### src/rtl/ipsxe_floating_point_fma_result_resolve_v1_0_pkg.sv
// Shared floating-point constants for the FMA output stages: flag bit
// positions and builders for canonical qNaN, signed infinity and signed zero.
package ipsxe_floating_point_fma_result_resolve_v1_0_pkg;

  localparam int FLAG_W   = 3;
  localparam int FLAG_INV = 2;
  localparam int FLAG_OVF = 1;
  localparam int FLAG_UNF = 0;

  // Exponent field all ones, positioned above the mantissa.
  function automatic logic [63:0] fp_exp_ones(input int exp_w, input int man_w);
    return ((64'd1 << exp_w) - 64'd1) << man_w;
  endfunction

  // Canonical quiet NaN: sign 0, exponent all ones, mantissa MSB only.
  function automatic logic [63:0] fp_qnan(input int exp_w, input int man_w);
    return fp_exp_ones(exp_w, man_w) | (64'd1 << (man_w - 1));
  endfunction

  function automatic logic [63:0] fp_inf(input int exp_w, input int man_w, input logic sign);
    return fp_exp_ones(exp_w, man_w) | ({63'd0, sign} << (exp_w + man_w));
  endfunction

  function automatic logic [63:0] fp_zero(input int exp_w, input int man_w, input logic sign);
    return {63'd0, sign} << (exp_w + man_w);
  endfunction

endpackage

### src/rtl/ipsxe_floating_point_fma_result_resolve_v1_0_if.sv
// Bundle of the resolver's upstream flags/operands, downstream handshake
// and status outputs. The block is the slave; its driver is the master.
interface ipsxe_floating_point_fma_result_resolve_v1_0_if #(
  parameter int EXP_WIDTH = 8,
  parameter int MAN_WIDTH = 23,
  parameter int CNT_WIDTH = 16
);
  localparam int W = 1 + EXP_WIDTH + MAN_WIDTH;

  logic                 i_aclken;
  logic                 i_valid;
  logic                 o_ready;
  logic                 i_set_result_0;
  logic                 i_set_result_c;
  logic                 i_set_result_nan;
  logic                 i_set_result_pinf;
  logic                 i_set_result_ninf;
  logic                 i_invalid_op;
  logic                 i_zero_sign;
  logic [W-1:0]         i_c;
  logic [W-1:0]         i_dp_result;
  logic                 i_dp_ovf;
  logic                 i_dp_unf;
  logic                 o_valid;
  logic                 i_ready;
  logic [W-1:0]         o_result;
  logic [2:0]           o_flags;
  logic                 i_status_clr;
  logic [2:0]           o_status;
  logic [CNT_WIDTH-1:0] o_invalid_cnt;

  modport slave (
    input  i_aclken, i_valid, i_set_result_0, i_set_result_c, i_set_result_nan,
           i_set_result_pinf, i_set_result_ninf, i_invalid_op, i_zero_sign,
           i_c, i_dp_result, i_dp_ovf, i_dp_unf, i_ready, i_status_clr,
    output o_ready, o_valid, o_result, o_flags, o_status, o_invalid_cnt
  );

  modport master (
    output i_aclken, i_valid, i_set_result_0, i_set_result_c, i_set_result_nan,
           i_set_result_pinf, i_set_result_ninf, i_invalid_op, i_zero_sign,
           i_c, i_dp_result, i_dp_ovf, i_dp_unf, i_ready, i_status_clr,
    input  o_ready, o_valid, o_result, o_flags, o_status, o_invalid_cnt
  );

endinterface

### src/rtl/ipsxe_floating_point_skid_fifo2_v1_0.sv
// Two-entry valid/ready buffer with fully registered handshake outputs.
// A full buffer does not accept in the same cycle as a pop.
module ipsxe_floating_point_skid_fifo2_v1_0 #(
  parameter int DATA_W = 35
) (
  input  logic              clk,
  input  logic              rst,
  input  logic              en,
  input  logic              in_valid,
  output logic              in_ready,
  input  logic [DATA_W-1:0] in_data,
  output logic              out_valid,
  input  logic              out_ready,
  output logic [DATA_W-1:0] out_data
);

  logic [1:0]        cnt_q, cnt_d;
  logic              ready_q, ready_d;
  logic              valid_q, valid_d;
  logic [DATA_W-1:0] head_q, head_d;
  logic [DATA_W-1:0] tail_q, tail_d;
  logic              push, pop;

  // Occupancy bookkeeping and entry shifting for push/pop combinations.
  always_comb begin
    push   = in_valid & ready_q & en;
    pop    = valid_q & out_ready & en;
    cnt_d  = cnt_q;
    head_d = head_q;
    tail_d = tail_q;
    case ({push, pop})
      2'b10: begin
        cnt_d = cnt_q + 2'd1;
        if (cnt_q == 2'd0) head_d = in_data;
        else               tail_d = in_data;
      end
      2'b01: begin
        cnt_d  = cnt_q - 2'd1;
        head_d = tail_q;
      end
      // Simultaneous push/pop only happens with one entry held.
      2'b11:   head_d = in_data;
      default: ;
    endcase
    ready_d = (cnt_d != 2'd2);
    valid_d = (cnt_d != 2'd0);
  end

  // Buffer state registers; reset empties the buffer and zeroes the head.
  always_ff @(posedge clk) begin
    if (rst) begin
      cnt_q   <= 2'd0;
      ready_q <= 1'b1;
      valid_q <= 1'b0;
      head_q  <= '0;
      tail_q  <= '0;
    end else begin
      cnt_q   <= cnt_d;
      ready_q <= ready_d;
      valid_q <= valid_d;
      head_q  <= head_d;
      tail_q  <= tail_d;
    end
  end

  assign in_ready  = ready_q;
  assign out_valid = valid_q;
  assign out_data  = head_q;

endmodule

### src/rtl/ipsxe_floating_point_fma_result_resolve_v1_0.sv
// FMA output resolver: overrides the datapath result with special-case
// values by priority, raises exception flags, buffers results and keeps
// sticky status plus a saturating invalid-result counter.
module ipsxe_floating_point_fma_result_resolve_v1_0
  import ipsxe_floating_point_fma_result_resolve_v1_0_pkg::*;
#(
  parameter int EXP_WIDTH = 8,
  parameter int MAN_WIDTH = 23,
  parameter int CNT_WIDTH = 16
) (
  input logic i_clk,
  input logic i_rst,
  ipsxe_floating_point_fma_result_resolve_v1_0_if.slave bus
);

  localparam int W = 1 + EXP_WIDTH + MAN_WIDTH;
  localparam logic [W-1:0] QNAN = W'(fp_qnan(EXP_WIDTH, MAN_WIDTH));

  logic [W-1:0]         res_word;
  logic [FLAG_W-1:0]    res_flags;
  logic [W+FLAG_W-1:0]  head_data;
  logic [FLAG_W-1:0]    head_flags;
  logic                 pop;
  logic [FLAG_W-1:0]    status_q, status_d;
  logic [CNT_WIDTH-1:0] inv_cnt_q, inv_cnt_d, cnt_base;

  // Priority override of the datapath result; only the winning case flags.
  always_comb begin
    res_word  = bus.i_dp_result;
    res_flags = '0;
    if (bus.i_set_result_nan) begin
      res_word            = QNAN;
      res_flags[FLAG_INV] = bus.i_invalid_op;
    end else if (bus.i_set_result_pinf) begin
      res_word = W'(fp_inf(EXP_WIDTH, MAN_WIDTH, 1'b0));
    end else if (bus.i_set_result_ninf) begin
      res_word = W'(fp_inf(EXP_WIDTH, MAN_WIDTH, 1'b1));
    end else if (bus.i_set_result_0) begin
      res_word = W'(fp_zero(EXP_WIDTH, MAN_WIDTH, bus.i_zero_sign));
    end else if (bus.i_set_result_c) begin
      res_word = bus.i_c;
    end else if (bus.i_dp_ovf) begin
      res_word            = W'(fp_inf(EXP_WIDTH, MAN_WIDTH, bus.i_dp_result[W-1]));
      res_flags[FLAG_OVF] = 1'b1;
    end else if (bus.i_dp_unf) begin
      res_word            = W'(fp_zero(EXP_WIDTH, MAN_WIDTH, bus.i_dp_result[W-1]));
      res_flags[FLAG_UNF] = 1'b1;
    end
  end

  ipsxe_floating_point_skid_fifo2_v1_0 #(
    .DATA_W(W + FLAG_W)
  ) u_fifo (
    .clk      (i_clk),
    .rst      (i_rst),
    .en       (bus.i_aclken),
    .in_valid (bus.i_valid),
    .in_ready (bus.o_ready),
    .in_data  ({res_word, res_flags}),
    .out_valid(bus.o_valid),
    .out_ready(bus.i_ready),
    .out_data (head_data)
  );

  assign head_flags    = head_data[FLAG_W-1:0];
  assign bus.o_result  = head_data[W+FLAG_W-1:FLAG_W];
  assign bus.o_flags   = head_flags;
  assign bus.o_status  = status_q;
  assign bus.o_invalid_cnt = inv_cnt_q;

  // Sticky status and invalid counter; a clear loses to a same-cycle pop.
  always_comb begin
    pop       = bus.o_valid & bus.i_ready & bus.i_aclken;
    status_d  = status_q;
    inv_cnt_d = inv_cnt_q;
    cnt_base  = inv_cnt_q;
    if (bus.i_aclken) begin
      cnt_base  = bus.i_status_clr ? '0 : inv_cnt_q;
      status_d  = (bus.i_status_clr ? '0 : status_q) | (pop ? head_flags : '0);
      inv_cnt_d = cnt_base;
      if (pop && head_flags[FLAG_INV] && (cnt_base != '1))
        inv_cnt_d = cnt_base + CNT_WIDTH'(1);
    end
  end

  // Status registers.
  always_ff @(posedge i_clk) begin
    if (i_rst) begin
      status_q  <= '0;
      inv_cnt_q <= '0;
    end else begin
      status_q  <= status_d;
      inv_cnt_q <= inv_cnt_d;
    end
  end

endmodule

### src/flat_wrapper.sv
// flat-port wrapper written by rule: the top's interface ports become plain ports
module ipsxe_floating_point_fma_result_resolve_v1_0_flat import ipsxe_floating_point_fma_result_resolve_v1_0_pkg::*;
#(
  parameter int EXP_WIDTH = 8,
  parameter int MAN_WIDTH = 23,
  parameter int CNT_WIDTH = 16
)
  (i_clk, i_rst, bus_i_aclken, bus_i_valid, bus_i_set_result_0, bus_i_set_result_c, bus_i_set_result_nan, bus_i_set_result_pinf, bus_i_set_result_ninf, bus_i_invalid_op, bus_i_zero_sign, bus_i_c, bus_i_dp_result, bus_i_dp_ovf, bus_i_dp_unf, bus_i_ready, bus_i_status_clr, bus_o_ready, bus_o_valid, bus_o_result, bus_o_flags, bus_o_status, bus_o_invalid_cnt);
  ipsxe_floating_point_fma_result_resolve_v1_0_if #(.EXP_WIDTH(EXP_WIDTH), .MAN_WIDTH(MAN_WIDTH), .CNT_WIDTH(CNT_WIDTH)) bus_i ();
  input logic i_clk;
  input logic i_rst;
  input wire logic [$bits(bus_i.i_aclken)-1:0] bus_i_aclken;
  input wire logic [$bits(bus_i.i_valid)-1:0] bus_i_valid;
  input wire logic [$bits(bus_i.i_set_result_0)-1:0] bus_i_set_result_0;
  input wire logic [$bits(bus_i.i_set_result_c)-1:0] bus_i_set_result_c;
  input wire logic [$bits(bus_i.i_set_result_nan)-1:0] bus_i_set_result_nan;
  input wire logic [$bits(bus_i.i_set_result_pinf)-1:0] bus_i_set_result_pinf;
  input wire logic [$bits(bus_i.i_set_result_ninf)-1:0] bus_i_set_result_ninf;
  input wire logic [$bits(bus_i.i_invalid_op)-1:0] bus_i_invalid_op;
  input wire logic [$bits(bus_i.i_zero_sign)-1:0] bus_i_zero_sign;
  input wire logic [$bits(bus_i.i_c)-1:0] bus_i_c;
  input wire logic [$bits(bus_i.i_dp_result)-1:0] bus_i_dp_result;
  input wire logic [$bits(bus_i.i_dp_ovf)-1:0] bus_i_dp_ovf;
  input wire logic [$bits(bus_i.i_dp_unf)-1:0] bus_i_dp_unf;
  input wire logic [$bits(bus_i.i_ready)-1:0] bus_i_ready;
  input wire logic [$bits(bus_i.i_status_clr)-1:0] bus_i_status_clr;
  output wire logic [$bits(bus_i.o_ready)-1:0] bus_o_ready;
  output wire logic [$bits(bus_i.o_valid)-1:0] bus_o_valid;
  output wire logic [$bits(bus_i.o_result)-1:0] bus_o_result;
  output wire logic [$bits(bus_i.o_flags)-1:0] bus_o_flags;
  output wire logic [$bits(bus_i.o_status)-1:0] bus_o_status;
  output wire logic [$bits(bus_i.o_invalid_cnt)-1:0] bus_o_invalid_cnt;
  assign bus_i.i_aclken = bus_i_aclken;
  assign bus_i.i_valid = bus_i_valid;
  assign bus_i.i_set_result_0 = bus_i_set_result_0;
  assign bus_i.i_set_result_c = bus_i_set_result_c;
  assign bus_i.i_set_result_nan = bus_i_set_result_nan;
  assign bus_i.i_set_result_pinf = bus_i_set_result_pinf;
  assign bus_i.i_set_result_ninf = bus_i_set_result_ninf;
  assign bus_i.i_invalid_op = bus_i_invalid_op;
  assign bus_i.i_zero_sign = bus_i_zero_sign;
  assign bus_i.i_c = bus_i_c;
  assign bus_i.i_dp_result = bus_i_dp_result;
  assign bus_i.i_dp_ovf = bus_i_dp_ovf;
  assign bus_i.i_dp_unf = bus_i_dp_unf;
  assign bus_i.i_ready = bus_i_ready;
  assign bus_i.i_status_clr = bus_i_status_clr;
  assign bus_o_ready = bus_i.o_ready;
  assign bus_o_valid = bus_i.o_valid;
  assign bus_o_result = bus_i.o_result;
  assign bus_o_flags = bus_i.o_flags;
  assign bus_o_status = bus_i.o_status;
  assign bus_o_invalid_cnt = bus_i.o_invalid_cnt;
  ipsxe_floating_point_fma_result_resolve_v1_0 #(.EXP_WIDTH(EXP_WIDTH), .MAN_WIDTH(MAN_WIDTH), .CNT_WIDTH(CNT_WIDTH)) u_core (.i_clk(i_clk), .i_rst(i_rst), .bus(bus_i));
endmodule
### config.mk
export PLATFORM = ihp-sg13g2
export DESIGN_NAME = ipsxe_floating_point_fma_result_resolve_v1_0_flat
export DESIGN_NICKNAME = d
export VERILOG_FILES = /design/src/rtl/ipsxe_floating_point_fma_result_resolve_v1_0_pkg.sv /design/src/rtl/ipsxe_floating_point_fma_result_resolve_v1_0_if.sv /design/src/rtl/ipsxe_floating_point_skid_fifo2_v1_0.sv /design/src/rtl/ipsxe_floating_point_fma_result_resolve_v1_0.sv /design/src/flat_wrapper.sv
export SDC_FILE = /design/constraint.sdc
export NUM_CORES = 1
export LEC_CHECK = 0
export BUFFER_PORTS_ARGS = -buffer_cell sg13g2_buf_4
export CAP_MARGIN = 20
export CORE_MARGIN = 20
export CORE_UTILIZATION = 55
export DETAILED_ROUTE_END_ITERATION = 7
export GPL_ROUTABILITY_DRIVEN = 0
export HOLD_SLACK_MARGIN = 0.06
export PLACE_DENSITY = 0.84
export SYNTH_ARGS = -nofsm -noshare
export SYNTH_HDL_FRONTEND = slang
export SYNTH_SLANG_ARGS = --single-unit
### constraint.sdc
create_clock -name i_clk -period 1.3 [get_ports i_clk]
set_input_delay 0.26 -clock i_clk [delete_from_list [all_inputs] [get_ports i_clk]]
set_output_delay 0.26 -clock i_clk [all_outputs]
set_load 0.01 [all_outputs]
Word-level counts from Yosys, hierarchy flattened
Index checks and enable logic that the tools add are counted.

cells by class
  $add $sub $neg = 3
  equal/unequal tests = 6
  mux-type cells = 23
  bitwise operators = 6
  reduce and logical (&&, ||, !) cells = 7

operators by type and width
  operator                                           number
  two-way mux 32 bit                                 5
  one-hot mux 35 bit (3 select lines)                1
  two-way mux 31 bit                                 2
  two-way mux 35 bit                                 1
  two-way mux 16 bit                                 2
  adder 16 x 1 -> 16 bit (second input constant)     1
  inequality test 16 bit (second input constant)     1
  two-way mux 2 bit                                  5
  two-way mux 3 bit                                  2
  bitwise AND 1 bit                                  4
  == test 2 bit (second input constant)              2
  two-way mux 1 bit                                  4
  inequality test 2 bit (second input constant)      2
  one-hot mux 2 bit (2 select lines)                 1
  AND reduction 2 bit                                2
  OR 3 bit                                           1
  nonzero test 3 bit                                 1
  adder 2 x 1 -> 2 bit (second input constant)       1
  == test 2 x 1 -> 1 bit (second input constant)     1
  logical AND 1 bit                                  2
  zero test 2 bit                                    1
  nonzero test 2 bit                                 1
  subtractor 2 x 1 -> 2 bit (second input constant)  1
  inverter 1 bit                                     1

word-level totals
  register bits = 93
  output and inout bits = 56

Depth between registers and ports, before layout
Gate-level depths: netlist (run 1).

  word-level depth = 9
  gate-level depth with buffers = 9

Cells and area by module
Synthesis (run 1) repeated with hierarchy kept, for this count alone.

unflattened totals
  cell total of the unflattened synthesis = 633
  area, all modules = 9,963.7 µm²

by module, submodules not included
  module                                        instances  cells each  area an instance (µm²)  sequential area each (µm²)
  ipsxe_floating_point_skid_fifo2_v1_0          1          394         6,965.4                 3,625.2
  ipsxe_floating_point_fma_result_resolve_v1_0  1          239         2,998.3                 930.8

Worst setup path after synthesis (run 1)
OpenSTA, ideal clock, no wires.

  path type = input -> register
  start = input bus_i_aclken
  end = register u_core.inv_cnt_q[13], in the netlist u_core.bus.o_invalid_cnt[13]
  arrival time = 1,072 ps
  data required time = 1,182 ps
  path slack = 110 ps
  stages = 7
  buffers on the path = 2
  path through = buf_16 -> nand4_1 -> buf_4 -> or3_1 -> a21oi_2 -> nand4_1 -> mux2_1

on the way
  word-level cells in the longest chain between the ends = 4

RTL lines
  what                             line                                                RTL
  from (decl)                      flat_wrapper.sv:12                                  input wire logic [$bits(bus_i.i_aclken)-1:0] bus_i_aclken;
  bitwise AND 1 bit                ipsxe_floating_point_fma_result_resolve_v1_0.sv:73  pop = bus.o_valid & bus.i_ready & bus.i_aclken;
  logical AND 1 bit (2 in series)  ipsxe_floating_point_fma_result_resolve_v1_0.sv:81  if (pop && head_flags[FLAG_INV] && (cnt_base != '1))
  two-way mux 16 bit               ipsxe_floating_point_fma_result_resolve_v1_0.sv:81
  to (signal assigned)             ipsxe_floating_point_fma_result_resolve_v1_0.sv:93  inv_cnt_q <= inv_cnt_d;
  to (decl)                        ipsxe_floating_point_fma_result_resolve_v1_0.sv:25  logic [CNT_WIDTH-1:0] inv_cnt_q, inv_cnt_d, cnt_base;

Several ways; a longest one is shown, not always the timed one.
A chain may end at the register's enable or synchronous reset.

Worst setup path in the final report (run 1)
  start = register u_core.u_fifo.valid_q, in the netlist u_core.u_fifo.out_valid
  end = register u_core.inv_cnt_q[11], in the netlist u_core.bus.o_invalid_cnt[11]

on the way
  word-level cells in the longest chain between the ends = 5

RTL lines
  what                             line                                                RTL
  from (decl)                      ipsxe_floating_point_skid_fifo2_v1_0.sv:19          logic valid_q, valid_d;
  from (signal assigned)           ipsxe_floating_point_skid_fifo2_v1_0.sv:60          valid_q <= valid_d;
  bitwise AND 1 bit (2 in series)  ipsxe_floating_point_fma_result_resolve_v1_0.sv:73
  logical AND 1 bit (2 in series)  ipsxe_floating_point_fma_result_resolve_v1_0.sv:81
  two-way mux 16 bit               ipsxe_floating_point_fma_result_resolve_v1_0.sv:81

No other way between the ends.

==> results of run 1 <==
## synthesized netlist by cell type
cell type and count:
buf_2 23, nor2_1 66, nand3b_1 2, nor4_2 1, buf_16 1, dfrbpq_1 93
buf_4 4, nor3_2 1, and3_1 5, and2_1 14, or2_1 3, xnor2_1 3
nor2_2 1, mux2_1 7, tiehi 1, a221oi_1 8, nand2b_2 1, nand3_1 13
and4_1 2, nand4_1 10, a21oi_1 85, nor4_1 1, nand2b_1 16, a22oi_1 47
a21oi_2 2, nand2_1 32, or4_1 1, a21o_1 4, inv_1 45, or3_1 3
nor2b_1 3, buf_1 29, nor3_1 45, o21ai_1 42, nor2b_2 1
## layout make-up
| type | instances | area, sq um |
|---|---|---|
| clock buffers | 17 | 392 |
| clock inverters | 3 | 16.3 |
| fillers | 670 | 3460 |
| inverters | 45 | 245 |
| multi-input cells | 419 | 3980 |
| flip-flops and latches | 93 | 4570 |
| tie cells | 93 | 675 |
| repair buffers | 233 | 2830 |
## how the worst max path moves through the flow
stage,startpoint,to,slack [ns],depth (start not counted)
after floorplan,bus_i_aclken,u_core.bus.o_invalid_cnt[13],0.11,7
after global placement,bus_i_ready,u_core.bus.o_invalid_cnt[12],0.007,6
after detailed placement,bus_i_ready,u_core.bus.o_invalid_cnt[12],-0.03,6
after CTS,u_core.u_fifo.out_valid,u_core.bus.o_invalid_cnt[12],0.05,5
after global routing,u_core.bus.o_invalid_cnt[4],u_core.bus.o_invalid_cnt[12],-0.03,5
final,u_core.u_fifo.out_valid,u_core.bus.o_invalid_cnt[11],0.07,6
## sequential cells by signal, indices dropped and copies added (netlist names)
register / flops
u_core.u_fifo.cnt_q: 2
u_core.u_fifo.out_valid: 1
u_core.u_fifo.tail_q: 35
u_core.bus.o_invalid_cnt: 16
u_core.u_fifo.in_ready: 1
u_core.bus.o_status: 3
u_core.u_fifo.out_data: 35
## where the power goes
group	switching [W]	internal, W	total (W)
clock network	0.000714	0.000935	0.00165
registers	0.0000234	0.00393	0.00396
logic	0.000334	0.000287	0.000621
total	0.00107	0.00516	0.00623
## metrics by stage
step / TNS (ns) / power [W] / utilization / std cells
finish: 0 / 0.00623 / 0.786 / 903
CTS: 0 / 0.00624 / 0.780 / 896
floorplan: 0 / 0.00430 / - / 707
global placement: 0 / 0.00459 / 0.754 / 875
global route: -0.123 / 0.00641 / 0.786 / 903
detailed placement: -0.0890 / 0.00460 / 0.754 / 875
## cells by family after synthesis
| group | Yosys count |
|---|---|
| simple gates | 221 |
| compound gates | 188 |
| buf+inv | 102 |
| flops | 93 |
| mux | 7 |
| xor+xnor | 3 |
| other cells | 1 |
## per-layer routing
layer   routed length (microns)  up-vias  track usage
Metal2                    11500     2344        0.277
Metal3                     9300      207        0.153
Metal4                      998        2     0.000798
Metal1                        -     2695            -
Metal5                       14        -            0
## worst max-delay path, cell delays in order (launching register included)
cell and delay, ns:
dfrbpq_2 0.21, nand4_1 0.18, buf_2 0.14, or3_1 0.16, a21oi_2 0.10, nand4_1 0.15
mux2_1 0.17
## timing repair
item                                    4_1_cts  5_1_grt
endpoints found under the setup margin        0       14
hold buffers                                  1        0
gates resized for setup                       0       11
endpoints found under the hold margin         1        0
setup buffers                                 0        7
==> impl_results.md, run 1 <==
* Status: finished, violations left
* Failing checks: max-fanout violations
* TritonCTS buffer count at 17
* Crit Path Class: flop to flop
* Fmax at 0.814 GHz
* Largest family of logic cells by synthesized area: simple AND/OR/NAND/NOR gates
* Share of cells above drive strength 1 at 0.210
* Pre-CTS WS at -0.0340 ns
* Critical path required time at around 1.5 ns
* Pleak at approximately 300 nW
* Total gr overflow at 0
* Routed length per instance at about 24 microns
* R2R cell count at 6
* Initial core utilization at 0.575
* Die Y at between 150 and 200 microns
* DR iter-0 viols at 380
* Relative slew slack at 0.902
* Synth Cell Area at approximately 9300 sq um
* Layout Nets at 981
* Io pins at ~140
* Post-route ant nets at 0
* H-tree depth at 4
* Synth top area share at 0.490
* Routed wire length at around 22000 microns
* Tap cells at 0
* Compound-Gate Fraction of Synth Area at 0.200
* Syn. warnings at 1
* Crit-path max FO at 4
* Crit end category: flop
* Worst R2R Setup Slack at 0.07 ns
* Clock root buffer: buf_4
* Worst reg2reg endpoint: u_core.bus.o_invalid_cnt[11]
* DRC at 0
* Synthesized flop and latch total at 93
* Vias per cell at slightly below 6
* Vias at ~5200
* Die width at approximately 170 microns
* Post-synthesis simple-gate area fraction at 0.208
* CTS tree: done
* Worst hold margin at 0.124 ns
* Fin. max-slew vios at 0
* Hold path start: bus_i_invalid_op
* Final WS setup at ~0.07 ns
* Tmin final at between 1 and 1.5 ns
* Worst hold path cell count at 3
* N_diodes at 0
* Clock sink count at between 90 and 100
* Max-fanout violation count at 1
* Cell taking the most area after synthesis: dfrbpq_1
* Sequential share of the synthesized area at 0.490
* Antenna violations before repair at 0
* Post-Syn Instances at slightly above 600
* Port bufs at about 130
* Core area at 16200 sq um
* Vias in the first global route at 5242
* Fin area at 12700 sq um
* Final Hold Vio Count at 0
* Hold Path Class: primary input to flop
* All-Layer GR Usage at 0.104
* Skew-Pair Late Insertion Delay at ~0.33 ns
* Largest net degree at the start of global routing at 17
* Row count at 33
* HPWL after detailed placement at ~18000 microns
* PwrDens at 490 nW/um^2
* P&R area growth vs syn at 36.7%
* Detailed Routing Iterations Pass 1 at 4
* Top cells by area, synth: dfrbpq_1 (49%), a21oi_1 (8.3%), a22oi_1 (5.5%)
* Global-route wire length before repair at between 30000 and 40000 microns
* Most frequent cells in the layout: buf_4 (143), tiehi (93), dfrbpq_1 (87), a21oi_1 (85), buf_1 (75)
* Hold worst-path end: u_core.u_fifo.tail_q[2]
* Peak VDD IR at ~0.0073 V
* Most common cell after layout, fill and taps aside: buf_4
* Startpoint types: flop
* Final period util at 0.946
* Xor/xnor cell area share of the yosys netlist at 0.00469
* Reported max-cap violation count at 0
* Slew at the pin closest to its max-slew limit at ~0.25 ns
* Clock Path Buffers at 2
* Skew final at between 0.002 and 0.003 ns
* Die area at between 20000 and 30000 sq um
* Cell Area, Placed at approximately 12000 sq um
* CP arrival at between 1 and 1.5 ns
* Mux cell area share after synthesis at 0.0137
* Distinct cells, synth at 35
* Reg clk slew, reported paths at roughly 0.040 ns
* Post-synthesis area per instance at 15.1 sq um
* Final setup fails at 0
* RR Startpoint: u_core.u_fifo.out_valid
Power figures use the tool's default switching activity.
==> run 2, diff against run 1 <==
--- a/config.mk
+++ b/config.mk
@@ -13,6 +13,7 @@
 export GPL_ROUTABILITY_DRIVEN = 0
 export HOLD_SLACK_MARGIN = 0.06
 export PLACE_DENSITY = 0.84
+export REMOVE_ABC_BUFFERS = 1
 export SYNTH_ARGS = -nofsm -noshare
 export SYNTH_HDL_FRONTEND = slang
 export SYNTH_SLANG_ARGS = --single-unit
==> run 2 against run 1 <==
  * Critical endpoint is now u_core.bus.o_invalid_cnt[12]
  * Sequential power about the same
  * Highest routed layer is now Metal4
  * Clock skew up 0.0013 ns
  * Critical path depth up 1
  * First-iteration DRC count down 5.0%
  * The flow still finishes with violations (max-fanout violations)
  * Worst setup slack worse by 0.010 ns
  * Die area unchanged
==> impl_results.md, run 2 (synthesis results as in run 1) <==
* Status: finished, violations left
* Failing checks: max-fanout violations
* Final core utilization at 0.789 (+0.00292)
* N_diodes at 0 (unchanged)
* Die Y at 170 microns (unchanged)
* CTS tree: done
* Critical path required time at 1.51 ns (about the same)
* Vias per cell at 5.73 (-1.4%)
* Max-fanout violation count at 1 (unchanged)
* Routed length on Metal3 at 9490 microns (+2.1%)
* Initial core utilization at 0.575 (unchanged)
* Share of cells above drive strength 1 at 0.209 (-0.00185)
* Reported max-cap violation count at 0 (unchanged)
* Pleak at 304 nW (-1.6%)
* HPWL after detailed placement at 17700 microns (+0.16%)
* Vias in the first global route at 5163 (-1.5%)
* Metal2 wire length at 11500 microns (-0.40%)
* DRC at 0 (unchanged)
* Layout Nets at 989 (+0.82%)
* Routing usage on Metal3 at 0.155 (+0.00194)
* Fillers at 689 (+2.8%)
* Final Hold Vio Count at 0 (unchanged)
* All-Layer GR Usage at 0.102 (-0.00218)
* Most frequent cells in the layout: buf_4 (142), dfrbpq_1 (93), tiehi (93), a21oi_1 (85), buf_1 (75)
* Slew at the pin closest to its max-slew limit at 0.266 ns (+0.0207 ns)
* Antenna violations before repair at 0 (unchanged)
* CP arrival at 1.45 ns (about the same)
* Routed wire length at 21800 microns (-0.28%)
* Skew-Pair Late Insertion Delay at 0.33 ns (about the same)
* Port bufs at 134 (unchanged)
* Clock sink count at 93 (unchanged)
* Largest net degree at the start of global routing at 17 (unchanged)
* Tmin final at 1.24 ns (+0.0104 ns)
* Routed length per instance at 23.9 microns (-1.2%)
* Post_cts resized at 0 (unchanged)
* Metal4 GRT Util at 0.00175 (+0.000957)
* Crit end category: flop
* Clock root buffer: buf_4
* Crit Path Class: flop to flop
* Tap cells at 0 (unchanged)
* Fin. max-slew vios at 0 (unchanged)
* P&R area growth vs syn at 37.2%
* Total gr overflow at 0 (unchanged)
* Final setup fails at 0 (unchanged)
* Fmax at 0.807 GHz (-0.84%)
* RR Startpoint: u_core.u_fifo.out_data[2]
* Clock Path Buffers at 2 (unchanged)
* Skew final at 0.00412 ns (+0.00133 ns)
* Most common cell after layout, fill and taps aside: buf_4
* Startpoint types: flop
* Area of the multi-input gates at 3960 sq um (-0.41%)
* Reg clk slew, reported paths at 0.04 ns (about the same)
* Hold path start: bus_i_invalid_op
* Grt Metal2 use at 0.263 (-0.0136)
* Hold Path Class: primary input to flop
* DR iter-0 viols at 361 (-5.0%)
* PwrDens at 490 nW/um^2 (about the same)
* Register Area at 4560 sq um (-0.24%)
* Die area at 28900 sq um (unchanged)
* TritonCTS buffer count at 17 (unchanged)
* Core area at 16200 sq um (unchanged)
* Vias at 5222 (-0.50%)
* Row count at 33 (unchanged)
* Relative slew slack at 0.894 (-0.00826)
* Peak VDD IR at 0.00800 V (+9.3%)
* Final period util at 0.953 (+0.00797)
* Most used routing layer: Metal2
* Crit-path max FO at 6 (+2)
* Crit. Startpoint: u_core.u_fifo.out_data[2]
* H-tree depth at 4 (unchanged)
* Io pins at 135 (unchanged)
* DR WL Metal4 at 801 microns (-20%)
* Global-route wire length before repair at 33500 microns (-3.0%)
* Post-route ant nets at 0 (unchanged)
* Die width at 170 microns (unchanged)
* Worst hold margin at 0.123 ns (-0.00145 ns)
* Detailed Routing Iterations Pass 1 at 4 (unchanged)
run 2: changes by cell type in the layout (fill, tap and decap cells not counted), sizes merged:
cell / previous run / this run
buf: 249 / 258
dlygate4sd3: 1 / 0
run 2: timing repair:
action	in CTS	in global routing
hold buffers	0	0
setup buffers	0	5
endpoints found under the setup margin	0	14
run 2: layout make-up:
| class | count | area share |
|---|---|---|
| timing repair buffer | 241 | 0.228 |
| inverter | 45 | 0.0192 |
| clock inverter | 3 | 0.00128 |
| clock buffer | 17 | 0.0307 |
| multi-input combinational | 419 | 0.311 |
| tie | 93 | 0.0529 |
| sequential | 93 | 0.357 |
run 2: critical path, cell delays in order (launching register included):
cell      delay [ns]
dfrbpq_1        0.24
nand4_1         0.12
buf_2           0.15
nor3_1          0.20
nand4_1         0.16
buf_1           0.12
nand3_1         0.06
a21oi_1         0.07
run 2: metal layers:
metal   part of all wire  up-vias
Metal1                 -     2709
Metal2              0.53     2351
Metal3              0.44      162
Metal4             0.037        0
Metal5                 0        -
run 2: where the power goes:
group	switching, W	internal, W
Clock	0.000717	0.000935
Combinational	0.000340	0.000302
Sequential	0.0000216	0.00393
run 2: metrics by stage:
stage / TNS [ns] / instance area, sq um / power (W) / setup slack [ns] / instances
5_1_grt: -0.0562 / 12700 / 0.00643 / -0.0317 / 911
4_1_cts: 0 / 12700 / 0.00625 / 0.0558 / 906
6_report: 0 / 12700 / 0.00625 / 0.0605 / 911
3_5_place_dp: -0.260 / 12300 / 0.00462 / -0.0546 / 886
3_3_place_gp: 0 / 12300 / 0.00460 / 0.0161 / 886
2_1_floorplan: -31.18 / 9440 / 0.00423 / -0.752 / 650
run 2: path summary, 6_finish.rpt:
path	endpoint	cells after the start	slack (ns)
worst max-delay path	u_core.bus.o_invalid_cnt[12]	7	0.06
worst min-delay path	u_core.u_fifo.tail_q[2]	3	0.12
worst max register to register	u_core.bus.o_invalid_cnt[12]	7	0.06
worst min register to register	u_core.u_fifo.out_data[26]	2	0.30
==> run 3, diff against run 2 <==
--- a/config.mk
+++ b/config.mk
@@ -5,6 +5,7 @@
 export SDC_FILE = /design/constraint.sdc
 export NUM_CORES = 1
 export LEC_CHECK = 0
+export ABC_AREA = 1
 export BUFFER_PORTS_ARGS = -buffer_cell sg13g2_buf_4
 export CAP_MARGIN = 20
 export CORE_MARGIN = 20
==> run 3 against run 2 <==
  * The run still ends with max-fanout violations unresolved
  * Combinational power up 110%
  * Die area down 0.12%
  * Utilization down 1.3 points
  * Non-clock buffer count down 34
  * Sequential power up 16%
==> impl_results.md, run 3 <==
* Antenna violations before repair at 0 (unchanged)
* Max-fanout violation count at 1 (unchanged)
* Startpoint types: flop
* Dpl cells at 896 (+1.1%)
* TritonCTS buffer count at 17 (unchanged)
* Critical path depth at 8 (+1)
* Most common cell after layout, fill and taps aside: o21ai_1
* Most frequent cells in the layout: o21ai_1 (142), buf_4 (141), nand2_1 (110), a21oi_1 (97)
* Final setup fails at 0 (unchanged)
* RSZ-0062 raised after global routing: no
* Tap cells at 0 (unchanged)
* Power Total at 0.00757 W (+21%)
* Die Y at 170 microns (about the same)
* Critical path required time at 1.50 ns (about the same)
* DR WL Metal4 at 729 microns (-9.0%)
* Crit-path max FO at 8 (+2)
* Crit end category: flop
* Synthesized flop and latch total at 93 (unchanged)
* Clock sink count at 93 (unchanged)
* Cell taking the most area after synthesis: dfrbpq_1
* PwrDens at 604 nW/um^2 (+23%)
* N_diodes at 0 (unchanged)
* Synth Cell Area at 9280 sq um (-0.16%)
* Row count at 33 (unchanged)
* Detailed Routing Iterations Pass 1 at 4 (unchanged)
* CP bufs+invs at 3 (+1)
* Global-route wire length before repair at 33600 microns (+0.30%)
* DRC at 0 (unchanged)
* Routed length per instance at 23.7 microns (-0.82%)
* RR Startpoint: u_core.u_fifo.in_ready
* Distinct cells, synth at 29 (-17%)
* Count leader, synth: o21ai_1
* Sequential share of the synthesized area at 0.491 (+0.000683)
* Die width at 170 microns (about the same)
* CP arrival at 1.36 ns (-0.09 ns)
* CP max stage delay at 0.19 ns (-0.05 ns)
* Pleak at 321 nW (+5.7%)
* Crit path cell chain: nand3_1 -> nor2_1 -> inv_1 -> a21oi_2 -> buf_2 -> buf_1 -> o21ai_1 -> a21oi_1
* Crit Path Class: flop to flop
* Reg clk slew, reported paths at 0.04 ns (about the same)
* Io pins at 135 (unchanged)
* Fmax at 0.861 GHz (+6.7%)
* Clock root buffer: buf_4
* Layout Nets at 994 (+0.51%)
* Core area at 16200 sq um (unchanged)
* Crit. Startpoint: u_core.u_fifo.in_ready
* HPWL after detailed placement at 17700 microns (about the same)
* Cts hold-fix bufs at 0 (unchanged)
* P&R area growth vs syn at 35.1%
* Metal2 wire length at 11400 microns (-0.26%)
* Post-Syn Instances at 642 (+4.4%)
* DR iter-0 viols at 254 (-30%)
* Skew final at 0.00651 ns (+0.00238 ns)
* Skew-Pair Late Insertion Delay at 0.33 ns (about the same)
* Vias at 5207 (-0.29%)
* All-Layer GR Usage at 0.101 (-0.000554)
* Largest net degree at the start of global routing at 17 (unchanged)
* CTS tree: done
* Syn. warnings at 1 (unchanged)
* Status: finished, violations left
* Worst R2R Setup Slack at 0.14 ns (+0.08 ns)
* Peak VDD IR at 0.0118 V (+47%)
* Top routing layer in use: Metal5
* Port bufs at 134 (unchanged)
* Final period util at 0.894 (-0.0599)
* Top cells by count, synth: o21ai_1 (142), nand2_1 (110), a21oi_1 (98), dfrbpq_1 (93), inv_1 (58)
* Vias in the first global route at 5215 (+1.0%)
* Post-route ant nets at 0 (unchanged)
* Post-synthesis area per instance at 14.5 sq um (-4.4%)
* Predominant post-synthesis flop cell: dfrbpq_1
* CP max stage cell: dfrbpq_1
* Final Hold Vio Count at 0 (unchanged)
* Top cells by area, synth: dfrbpq_1 (49%), o21ai_1 (14%), a21oi_1 (9.6%)
* Vias per cell at 5.68 (-0.83%)
* Failing checks: max-fanout violations
* R2R cell count at 8 (+1)
* Share of cells above drive strength 1 at 0.235 (+0.0262)
* Routed length on Metal3 at 9520 microns (+0.26%)
* Relative slew slack at 0.900 (+0.00630)
* Initial core utilization at 0.574 (-0.000898)
* Fin. max-slew vios at 0 (unchanged)
* Worst reg2reg endpoint: u_core.u_fifo.tail_q[2]
* Clock Path Buffers at 2 (unchanged)
* CP endpoint: u_core.u_fifo.tail_q[2]
* Die area at 28900 sq um (-0.12%)
* Reported max-cap violation count at 0 (unchanged)
* Synth top area share at 0.491 (+0.000683)
* Slew at the pin closest to its max-slew limit at 0.250 ns (-0.0158 ns)
* Total gr overflow at 0 (unchanged)
* Tmin final at 1.16 ns (-0.0779 ns)
* Routed wire length at 21700 microns (-0.28%)
* H-tree depth at 4 (unchanged)
* Final cell count without fillers at 916 (+0.55%)
* Hold Path Class: primary input to flop
* Crit path max-delay family: buffers and inverters
-- run 3: cell types whose count changed after synthesis, moves of 9 or more --
cell,previous run,this run
o21ai_1,42,142
nand2_1,32,110
nor2_1,66,20
a22oi_1,47,5
nor3_1,45,6
and2_1,14,0
nand2b_1,16,2
a21oi_1,85,98
inv_1,45,58
buf_1,29,18
nor2b_1,3,14
buf_2,23,14
-- run 3: cell families after synthesis --
family,count (synthesis),share of synthesized area
flops,93,0.491
buf+inv,110,0.0941
other cells,1,0.000782
compound gates,246,0.242
simple gates,190,0.169
xor+xnor,2,0.00313
-- run 3: stage by stage --
stage	setup slack, ns	cell area (sq um)	setup TNS [ns]	utilization	hold slack, ns
2_1_floorplan	-0.997	9450	-58.41	-	0.301
3_3_place_gp	0.0112	12100	0	0.750	0.298
3_5_place_dp	-0.0469	12100	-0.343	0.750	0.304
4_1_cts	0.0768	12500	0	0.775	0.0835
5_1_grt	0.0383	12500	0	0.775	0.0882
6_report	0.138	12500	0	0.775	0.0964
-- run 3: cell type report --
cell class | count | area, sq um
clock buffers | 17 | 392
clock inverters | 3 | 16.3
fillers | 697 | 3630
inverters | 65 | 381
multi-input cells | 438 | 3850
flip-flops and latches | 93 | 4560
tie cells | 93 | 675
repair buffers | 207 | 2670
-- run 3: how the worst min path moves through the flow --
stage,startpoint,depth (start not counted),end,slack [ns]
2_1_floorplan,u_core.bus.o_invalid_cnt[15],2,u_core.bus.o_invalid_cnt[15],0.30
3_3_place_gp,u_core.bus.o_invalid_cnt[15],2,u_core.bus.o_invalid_cnt[15],0.30
3_5_place_dp,u_core.bus.o_invalid_cnt[15],2,u_core.bus.o_invalid_cnt[15],0.30
4_1_cts,i_rst,2,u_core.bus.o_invalid_cnt[0],0.08
5_1_grt,i_rst,2,u_core.bus.o_invalid_cnt[1],0.09
6_report,i_rst,2,u_core.bus.o_invalid_cnt[0],0.1
-- run 3: layer usage --
metal,vias to the layer above,global-route usage
Metal1,2657,-
Metal3,154,0.158
Metal5,-,0
Metal4,4,0
Metal2,2392,0.258
-- run 3: what timing repair did --
item / CTS / global route
setup buffers: 0 / 0
hold endpoints to repair: 0 / 0
endpoints found under the setup margin: 0 / 18
gates resized for setup: 0 / 1
-- run 3: report_power, final --
group / internal, W / switching, W
Sequential: 0.00441 / 0.000161
Clock: 0.000934 / 0.000703
Combinational: 0.000664 / 0.000702
